**config.mk**
```make
export PLATFORM = ihp-sg13g2
export DESIGN_NAME = serial_subtractor
export DESIGN_NICKNAME = d
export VERILOG_FILES = /design/src/rtl/serial_subtractor.sv
export SDC_FILE = /design/constraint.sdc
export NUM_CORES = 1
export LEC_CHECK = 0
export ABC_CLOCK_PERIOD_IN_PS = 2300
export BUFFER_PORTS_ARGS = -buffer_cell sg13g2_buf_2
export CAP_MARGIN = 20
export CORE_MARGIN = 20
export CORE_UTILIZATION = 40
export DETAILED_ROUTE_END_ITERATION = 10
export SETUP_SLACK_MARGIN = 0.05
export SLEW_MARGIN = 0
export SYNTH_ARGS = -nofsm -noshare
export SYNTH_HDL_FRONTEND = slang
export SYNTH_SLANG_ARGS = --single-unit
export TNS_END_PERCENT = 10
```
**constraint.sdc**
```tcl
create_clock -name clk -period 2.3 [get_ports clk]
set_input_delay 0.23 -clock clk [delete_from_list [all_inputs] [get_ports clk]]
set_output_delay 0.23 -clock clk [all_outputs]
set_load 0.03 [all_outputs]
```
**src/rtl/serial_subtractor.sv**
```systemverilog
// rtl/serial_subtractor.sv - bit-serial unsigned A - B using one full-subtractor cell, LSB first.
// Define SERIAL_SUBTRACTOR_OVF_EN to add the signed-overflow output ovf.
module serial_subtractor #(
   parameter  int WIDTH = 4,
   localparam int CNT_W = $clog2(WIDTH)
) (
   input  logic             clk,
   input  logic             rst,
   input  logic             start,
   input  logic [WIDTH-1:0] A,
   input  logic [WIDTH-1:0] B,
   output logic             busy,
   output logic             done,
   output logic [WIDTH-1:0] diff,
   output logic             borrow
`ifdef SERIAL_SUBTRACTOR_OVF_EN
   ,
   output logic             ovf
`endif
);

   typedef enum logic [1:0] {
      S_IDLE  = 2'd0,
      S_SHIFT = 2'd1,
      S_DONE  = 2'd2
   } state_t;

   state_t           r_state;
   logic [WIDTH-1:0] r_a;
   logic [WIDTH-1:0] r_b;
   logic [WIDTH-1:0] r_res;
   logic [CNT_W-1:0] r_cnt;
   logic             r_bin;

   logic w_a;
   logic w_b;
   logic w_d;
   logic w_bout;
   logic w_last;

   // Full-subtractor cell operating on the current LSBs of the operand shifters
   assign w_a    = r_a[0];
   assign w_b    = r_b[0];
   assign w_d    = w_a ^ w_b ^ r_bin;
   assign w_bout = (~w_a & w_b) | (~(w_a ^ w_b) & r_bin);
   assign w_last = (r_cnt == CNT_W'(WIDTH - 1));

   always_ff @(posedge clk or posedge rst) begin
      if (rst) begin
         r_state <= S_IDLE;
         r_a     <= '0;
         r_b     <= '0;
         r_res   <= '0;
         r_cnt   <= '0;
         r_bin   <= 1'b0;
         busy    <= 1'b0;
         done    <= 1'b0;
         diff    <= '0;
         borrow  <= 1'b0;
`ifdef SERIAL_SUBTRACTOR_OVF_EN
         ovf     <= 1'b0;
`endif
      end else begin
         done <= 1'b0;
         case (r_state)
            // DONE accepts start exactly like IDLE so back-to-back runs lose no cycle
            S_IDLE, S_DONE: begin
               busy <= 1'b0;
               if (start) begin
                  r_a     <= A;
                  r_b     <= B;
                  r_res   <= '0;
                  r_cnt   <= '0;
                  r_bin   <= 1'b0;
                  busy    <= 1'b1;
                  r_state <= S_SHIFT;
               end else begin
                  r_state <= S_IDLE;
               end
            end
            S_SHIFT: begin
               r_res <= {w_d, r_res[WIDTH-1:1]};
               r_a   <= r_a >> 1;
               r_b   <= r_b >> 1;
               r_bin <= w_bout;
               r_cnt <= r_cnt + 1'b1;
               if (w_last) begin
                  r_state <= S_DONE;
                  busy    <= 1'b0;
                  done    <= 1'b1;
                  diff    <= {w_d, r_res[WIDTH-1:1]};
                  borrow  <= w_bout;
`ifdef SERIAL_SUBTRACTOR_OVF_EN
                  ovf     <= (w_a != w_b) && (w_d != w_a);
`endif
               end
            end
            default: begin
               r_state <= S_IDLE;
               busy    <= 1'b0;
            end
         endcase
      end
   end

endmodule

```
==> run_summary.xml, run 1 <==
<?xml version="1.0" encoding="UTF-8"?>
<metrics>
  <group name="run_status">
    <metric name="outcome" unit="">finished, final reports clean</metric>
  </group>
  <group name="sta">
    <metric name="final.period_utilization" unit="">0.477</metric>
    <metric name="whs" unit="ns">0.222</metric>
    <metric name="post-route-min-period" unit="ns">1.10</metric>
    <metric name="grt_setup_unrepaired" unit="">no</metric>
    <metric name="final-setup-viol-count" unit="">0</metric>
    <metric name="maximum_clock_frequency" unit="MHz">911</metric>
    <metric name="tns" unit="ns">0</metric>
    <metric name="final.setup_skew" unit="ns">0.00714</metric>
    <metric name="max-slew-margin-rel" unit="">0.896</metric>
    <metric name="finalHoldViolCount" unit="">0</metric>
    <metric name="finalMaxSlewViolations" unit="">0</metric>
    <metric name="fanout_violations" unit="">0</metric>
    <metric name="worst_pin_slew" unit="ns">0.260</metric>
  </group>
  <group name="global_route">
    <metric name="grt_start_max_net_pins" unit="">9</metric>
    <metric name="grt_antenna_before_repair" unit="">0</metric>
    <metric name="globalRouteOverflowTotal" unit="">0</metric>
    <metric name="grt_pass1_wl" unit="mm">4.74</metric>
    <metric name="grt_usage" unit="">0.0369</metric>
    <metric name="grt_pass1_vias" unit="">778</metric>
  </group>
  <group name="synth">
    <metric name="ys.warnings.count" unit="">1</metric>
    <metric name="postSynthAreaPerCell" unit="sq um">19.0</metric>
    <metric name="synth_top_flop_cell" unit="">sg13g2_dfrbpq_1</metric>
    <metric name="synth.distinct_cells" unit="">24</metric>
    <metric name="synth.ff_latch_count" unit="">22</metric>
    <metric name="synthCells" unit="">100</metric>
    <metric name="synth_sequential_area_ratio" unit="">0.569</metric>
    <metric name="syn_nets" unit="">111</metric>
    <metric name="syn_area" unit="sq um">1900</metric>
  </group>
  <group name="clock_network">
    <metric name="cts-root-to-sink-buffers" unit="">2</metric>
    <metric name="cts_resized" unit="">0</metric>
    <metric name="cts_max_level" unit="">2</metric>
    <metric name="cts_tree" unit="">built</metric>
    <metric name="post-cts-setup-buffer-count" unit="">0</metric>
    <metric name="numClockSinks" unit="">22</metric>
    <metric name="tritoncts.num_buffers" unit="">5</metric>
    <metric name="clk-insertion-delay-late" unit="ns">0.20</metric>
    <metric name="cts.root.buffer_cell" unit="">sg13g2_buf_2</metric>
    <metric name="postCtsHoldBufs" unit="">0</metric>
    <metric name="path_clk_slew" unit="ns">0.07</metric>
  </group>
  <group name="critical_path">
    <metric name="critical_path_arrival" unit="ns">0.87</metric>
    <metric name="r2r_setup_slack" unit="ns">1.29</metric>
    <metric name="crit_path_required_time" unit="ns">2.07</metric>
    <metric name="crit_path_top_delay_cell" unit="">sg13g2_dfrbpq_1</metric>
    <metric name="crit_type" unit="">reg2out</metric>
    <metric name="worst_path_largest_cell_delay" unit="ns">0.31</metric>
    <metric name="crit_path_cell_trace" unit="">buf_1, buf_2</metric>
    <metric name="crit-reg2reg-launch" unit="">r_state[1]$_DFFE_PP0P_</metric>
    <metric name="crit-reg2reg-capture" unit="">diff[3]$_DFFE_PP0P_</metric>
    <metric name="timing.critical_path.to_type" unit="">output port</metric>
    <metric name="critical_path.max_fanout" unit="">8</metric>
    <metric name="worst-r2r-cell-count" unit="">3</metric>
    <metric name="cp-start-kind" unit="">flop</metric>
  </group>
  <group name="placed_design">
    <metric name="dpl_hpwl" unit="mm">2.26</metric>
    <metric name="placement.io_buffers" unit="">17</metric>
    <metric name="gpl.final_weighted_congestion" unit="">0.523</metric>
  </group>
  <group name="routing">
    <metric name="routed-via-count" unit="">731</metric>
    <metric name="routed_via_density" unit="">5.80</metric>
    <metric name="drt-pass1-iter-count" unit="">4</metric>
    <metric name="antenna_violating_nets_post_route" unit="">0</metric>
    <metric name="wire_length_reported_by_the_detailed_router" unit="mm">2.90</metric>
    <metric name="detail_route.iter0.violations" unit="">79</metric>
    <metric name="wire_per_inst" unit="um">23.0</metric>
    <metric name="remaining_drc_errors" unit="">0</metric>
  </group>
  <group name="floorplanning">
    <metric name="floorplan.die.height" unit="um">109</metric>
    <metric name="die_area" unit="sq um">11800</metric>
    <metric name="well_tap_count" unit="">0</metric>
    <metric name="ios" unit="">18</metric>
    <metric name="placement_rows" unit="">17</metric>
    <metric name="core_box_area" unit="sq um">4410</metric>
    <metric name="initial_core_util" unit="">0.430</metric>
    <metric name="die_w" unit="um">109</metric>
  </group>
  <group name="hold_path">
    <metric name="holdPathStages" unit="">3</metric>
    <metric name="hold-path-endpoint" unit="">r_a[0]$_DFFE_PP0P_</metric>
    <metric name="timing.hold.worst.start" unit="">A[0]</metric>
    <metric name="hold_class" unit="">in2reg</metric>
  </group>
  <group name="layout">
    <metric name="areaGrowthSynthToFinish" unit="%">9.76</metric>
    <metric name="total_number_of_nets_in_the_final_design" unit="">137</metric>
    <metric name="fillers" unit="">275</metric>
    <metric name="drive_gt1_frac" unit="">0.214</metric>
    <metric name="diodes" unit="">0</metric>
  </group>
  <group name="job">
    <metric name="timing.max_cap.violations" unit="">0</metric>
  </group>
  <group name="power_and_ir_drop">
    <metric name="vdd_ir_drop_max" unit="mV">2.90</metric>
    <metric name="power.static_leakage" unit="nW">154</metric>
    <metric name="p_per_area" unit="nW/um^2">659</metric>
  </group>
</metrics>
==> routing by layer <==
layer / track usage / vias to the layer above / wire length (um)
Metal5: 0 / - / 0
Metal4: 0 / 0 / 46
Metal3: 0.0585 / 11 / 1340
Metal2: 0.0933 / 319 / 1510
Metal1: - / 401 / -
==> critical path: cells and delay by family, from the launching register on <==
family	cells	cell delay, ns
DFF	1	0.31
buffers and inverters	2	0.36
==> cell families after synthesis <==
logic type      count (synthesis)  synth area share
mux                             7            0.0670
buf+inv                        16            0.0766
xor+xnor                        4            0.0306
flops                          22             0.569
compound gates                 26             0.135
simple gates                   25             0.123
==> cell usage after synthesis, types with 2 or more instances <==
library cell	n	share of area
sg13g2_xnor2_1	3	0.023
sg13g2_mux2_1	7	0.067
sg13g2_dfrbpq_1	22	0.57
sg13g2_o21ai_1	13	0.062
sg13g2_nor2b_2	2	0.013
sg13g2_a21oi_1	4	0.019
sg13g2_and2_1	5	0.024
sg13g2_nor2b_1	3	0.014
sg13g2_inv_1	12	0.034
sg13g2_a22oi_1	7	0.040
sg13g2_nand2_1	4	0.015
sg13g2_or2_1	2	0.0096
sg13g2_nor2_1	2	0.0077
sg13g2_nor3_1	2	0.0096
sg13g2_a21o_1	2	0.013
sg13g2_nand2b_1	2	0.0096
==> report_power, final <==
part	total (mW)	internal [mW]	switching, mW
combinational	0.414	0.197	0.217
sequential	0.831	0.742	0.0888
clock	0.125	0.0460	0.0789
total	1.37	0.986	0.385
==> registers in the layout, indices dropped and copies added (netlist names) <==
| signal | flops |
|---|---|
| r_b | 4 |
| r_res | 3 |
| done | 1 |
| diff | 4 |
| r_state | 2 |
| r_bin | 1 |
| borrow | 1 |
| r_cnt | 2 |
| r_a | 4 |
==> placed cells by master, fill, tap and decap left out <==
master and count:
sg13g2_nor3_1 2, sg13g2_nand3_1 1, sg13g2_xnor2_1 3, sg13g2_inv_8 1
sg13g2_mux2_1 7, sg13g2_buf_1 5, sg13g2_nor2b_1 3, sg13g2_nand2_1 4
sg13g2_nor3_2 1, sg13g2_a21o_1 2, sg13g2_inv_1 14, sg13g2_xor2_1 1
sg13g2_nor2b_2 2, sg13g2_buf_2 22, sg13g2_and2_1 5, sg13g2_or2_1 2
sg13g2_o21ai_1 13, sg13g2_nand2_2 1, sg13g2_dfrbpq_1 22, sg13g2_nor2_1 2
sg13g2_a21oi_1 4, sg13g2_a22oi_1 7, sg13g2_nand2b_1 2
==> how the worst max path moves through the flow <==
stage                      startpoint                 end  slack (ns)
6_report       r_state[0]$_DFFE_PP0P_                busy        1.20
2_1_floorplan  r_state[0]$_DFFE_PP0P_  borrow$_DFFE_PP0P_        1.32
3_3_place_gp                      rst  r_a[1]$_DFFE_PP0P_        1.29
3_5_place_dp                      rst  r_a[1]$_DFFE_PP0P_        1.26
5_1_grt        r_state[0]$_DFFE_PP0P_                busy        1.13
4_1_cts        r_state[0]$_DFFE_PP0P_                busy        1.19
==> final cells by class <==
type                       count  area, sq um  share of cell area
clock inverter                 2         10.9             0.00523
timing repair buffer          22          191              0.0915
clock buffer                   5         45.4              0.0218
multi-input combinational     62          673               0.323
sequential                    22         1080               0.518
inverter                      13         83.5              0.0401
==> stage by stage <==
stage | power (mW) | instances | setup WS, ns | utilization | area, sq um
detailed placement | 1.26 | 119 | 1.26 | 0.459 | 2020
global placement | 1.25 | 119 | 1.29 | 0.459 | 2020
finish | 1.37 | 126 | 1.20 | 0.472 | 2080
CTS | 1.38 | 126 | 1.19 | 0.472 | 2080
global route | 1.45 | 126 | 1.13 | 0.472 | 2080
floorplan | 1.18 | 100 | 1.32 | - | 1900
No activity file was read; power rests on OpenSTA's default activity.
==> run 2, diff against run 1 <==
--- a/config.mk
+++ b/config.mk
@@ -5,7 +5,7 @@
 export SDC_FILE = /design/constraint.sdc
 export NUM_CORES = 1
 export LEC_CHECK = 0
-export ABC_CLOCK_PERIOD_IN_PS = 2300
+export ABC_CLOCK_PERIOD_IN_PS = 960
 export BUFFER_PORTS_ARGS = -buffer_cell sg13g2_buf_2
 export CAP_MARGIN = 20
 export CORE_MARGIN = 20
==> constraint.sdc (replaced) <==
create_clock -name clk -period 0.96 [get_ports clk]
set_input_delay 0.096 -clock clk [delete_from_list [all_inputs] [get_ports clk]]
set_output_delay 0.096 -clock clk [all_outputs]
set_load 0.03 [all_outputs]
==> run 2 against run 1 <==
- via count grew 2.6%
- sequential power is 140% higher
- final cell count up 3.2%
- largest cell class unchanged
- highest routed layer unchanged
==> run_summary.xml, run 2 (synthesis results as in run 1) <==
<?xml version="1.0" encoding="UTF-8"?>
<metrics>
  <group name="clock_network">
    <metric name="cts-root-to-sink-buffers" unit="">2</metric>
    <metric name="cts_max_level" unit="">2</metric>
    <metric name="numClockSinks" unit="">22</metric>
    <metric name="tritoncts.num_buffers" unit="">5</metric>
    <metric name="post-cts-setup-buffer-count" unit="">0</metric>
    <metric name="postCtsHoldBufs" unit="">0</metric>
    <metric name="cts_tree" unit="">built</metric>
    <metric name="path_clk_slew" unit="ns">0.07</metric>
    <metric name="cts.root.buffer_cell" unit="">sg13g2_buf_2</metric>
    <metric name="clk-insertion-delay-late" unit="ns">0.20</metric>
  </group>
  <group name="power_and_ir_drop">
    <metric name="power.internal" unit="mW">2.39</metric>
    <metric name="clock_power_share" unit="">0.096</metric>
    <metric name="power.switching_fraction" unit="">0.282</metric>
    <metric name="p_per_area" unit="nW/um^2">1580</metric>
    <metric name="vdd_ir_drop_max" unit="mV">12.8</metric>
    <metric name="power.switching" unit="mW">0.939</metric>
    <metric name="pwr-share-comb" unit="">0.304</metric>
    <metric name="power.static_leakage" unit="nW">154</metric>
    <metric name="fin_total_pwr" unit="mW">3.33</metric>
    <metric name="share_seq_of_total_power" unit="">0.600</metric>
  </group>
  <group name="sta">
    <metric name="finalMaxSlewViolations" unit="">0</metric>
    <metric name="post-route-min-period" unit="ns">0.881</metric>
    <metric name="maximum_clock_frequency" unit="MHz">1130</metric>
    <metric name="grt_setup_unrepaired" unit="">yes</metric>
    <metric name="max-slew-margin-rel" unit="">0.900</metric>
    <metric name="fanout_violations" unit="">0</metric>
    <metric name="worst_pin_slew" unit="ns">0.252</metric>
    <metric name="finalHoldViolCount" unit="">0</metric>
    <metric name="final-setup-viol-count" unit="">0</metric>
    <metric name="final.setup.worst_slack" unit="ns">0.0789</metric>
    <metric name="final.setup_skew" unit="ns">0.00827</metric>
    <metric name="whs" unit="ns">0.0893</metric>
    <metric name="final.period_utilization" unit="">0.918</metric>
    <metric name="tns" unit="ns">0</metric>
  </group>
  <group name="placed_design">
    <metric name="place_ws" unit="ns">0.100</metric>
    <metric name="placement.io_buffers" unit="">17</metric>
    <metric name="dpl_hpwl" unit="mm">2.32</metric>
    <metric name="place_area" unit="sq um">2050</metric>
    <metric name="gpl.final_weighted_congestion" unit="">0.521</metric>
    <metric name="numPlacedInstances" unit="">122</metric>
  </group>
  <group name="floorplanning">
    <metric name="well_tap_count" unit="">0</metric>
    <metric name="initial_core_util" unit="">0.430</metric>
    <metric name="die_area" unit="sq um">11800</metric>
    <metric name="ios" unit="">18</metric>
    <metric name="die_w" unit="um">109</metric>
    <metric name="placement_rows" unit="">17</metric>
    <metric name="floorplan.die.height" unit="um">109</metric>
    <metric name="core_box_area" unit="sq um">4410</metric>
  </group>
  <group name="global_route">
    <metric name="globalRoutemetal4Util" unit="">0</metric>
    <metric name="metal2_usage" unit="">0.0869</metric>
    <metric name="grt_pass1_vias" unit="">832</metric>
    <metric name="global_route.peak_usage_layer" unit="">Metal2</metric>
    <metric name="globalRouteOverflowTotal" unit="">0</metric>
    <metric name="grt_start_max_net_pins" unit="">8</metric>
    <metric name="grt_pass1_wl" unit="mm">5.00</metric>
    <metric name="grt_usage" unit="">0.0384</metric>
    <metric name="grt_use_metal3" unit="">0.0684</metric>
    <metric name="grt_antenna_before_repair" unit="">0</metric>
  </group>
  <group name="hold_path">
    <metric name="hold_class" unit="">in2reg</metric>
  </group>
  <group name="routing">
    <metric name="remaining_drc_errors" unit="">0</metric>
    <metric name="routed_via_density" unit="">5.77</metric>
    <metric name="antenna_violating_nets_post_route" unit="">0</metric>
    <metric name="detail_route.iter0.violations" unit="">39</metric>
    <metric name="drt-pass1-iter-count" unit="">4</metric>
    <metric name="wire_per_inst" unit="um">23.3</metric>
    <metric name="wire_length_reported_by_the_detailed_router" unit="mm">3.03</metric>
    <metric name="routed-via-count" unit="">750</metric>
  </group>
  <group name="layout">
    <metric name="largest_registers" unit="">diff (4), r_a (4), r_b (4)</metric>
    <metric name="fillers" unit="">256</metric>
    <metric name="total_number_of_nets_in_the_final_design" unit="">140</metric>
    <metric name="fin_cells" unit="">130</metric>
    <metric name="diodes" unit="">0</metric>
    <metric name="postLayoutCellArea" unit="sq um">2110</metric>
    <metric name="final_cell_mix" unit="">sg13g2_buf_2, sg13g2_dfrbpq_1, sg13g2_inv_1</metric>
    <metric name="fraction_of_the_core_area_covered_by_cells_at_the_end_of_the_flow" unit="">0.479</metric>
    <metric name="drive_gt1_frac" unit="">0.223</metric>
    <metric name="most_frequent_standard_cell_in_the_layout_excluding_fill_and_tap_cells" unit="">sg13g2_buf_2</metric>
    <metric name="areaGrowthSynthToFinish" unit="%">11.5</metric>
  </group>
  <group name="critical_path">
    <metric name="cp-start-kind" unit="">flop</metric>
    <metric name="critical_path_arrival" unit="ns">0.97</metric>
    <metric name="crit_type" unit="">reg2reg</metric>
    <metric name="crit_path_required_time" unit="ns">1.04</metric>
    <metric name="timing.critical_path.to_type" unit="">flop</metric>
    <metric name="critical_path.max_fanout" unit="">6</metric>
  </group>
  <group name="job">
    <metric name="timing.max_cap.violations" unit="">0</metric>
  </group>
  <group name="run_status">
    <metric name="outcome" unit="">finished, final reports clean</metric>
  </group>
</metrics>
[run 2: changes by cell type in the layout (fill, tap and decap cells not counted)]
cell             before  now
sg13g2_buf_1          5    8
sg13g2_dfrbpq_2       0    1
sg13g2_buf_2         22   23
sg13g2_dfrbpq_1      22   21
[run 2: timing repair]
| item | CTS | global route |
|---|---|---|
| resized for setup | 0 | 1 |
| endpoints found under the hold margin | 0 | 0 |
| endpoints found under the setup margin | 0 | 7 |
[run 2: final cells by class]
class	count	area, sq um	area share
Clock buffer	6	52.6	0.0249
Sequential cell	22	1080	0.511
Inverter	13	83.5	0.0395
Multi-Input combinational cell	62	673	0.318
Timing Repair Buffer	25	214	0.101
Clock inverter	2	10.9	0.00515
[run 2: worst max-delay path, stage by stage (launching register included)]
cell,delay [ns]
sg13g2_dfrbpq_1,0.24
sg13g2_nand2_2,0.09
sg13g2_nor3_2,0.22
sg13g2_mux2_1,0.22
[run 2: final timing paths]
path,cells past startpoint,end,from,slack (ns)
hold / removal,3,r_a[1]$_DFFE_PP0P_,A[1],0.09
max in group asynchronous,3,done$_DFF_PP0_,rst,0.48
setup reg to reg,3,diff[2]$_DFFE_PP0P_,r_cnt[0]$_DFFE_PP0P_,0.08
hold reg to reg,2,r_b[1]$_DFFE_PP0P_,r_b[1]$_DFFE_PP0P_,0.31
setup / recovery,3,diff[2]$_DFFE_PP0P_,r_cnt[0]$_DFFE_PP0P_,0.08
min in group asynchronous,2,diff[1]$_DFFE_PP0P_,rst,0.21
[run 2: power groups by stage]
stage	combinational, mW	sequential, mW	clock [mW]
2_1_floorplan	0.757	2.07	0
3_3_place_gp	0.995	2.01	0
3_5_place_dp	1.01	2.02	0
4_1_cts	1.01	2.00	0.329
5_1_grt	1.11	2.04	0.364
6_report	1.01	2.00	0.319
[run 2: per-layer routing]
| metal | vias to the layer above | part of all wire | routed length (um) |
|---|---|---|---|
| Metal2 | 337 | 0.50 | 1520 |
| Metal5 | - | 0 | 0 |
| Metal3 | 2 | 0.50 | 1510 |
| Metal4 | 0 | 0.0016 | 5 |
| Metal1 | 411 | - | - |
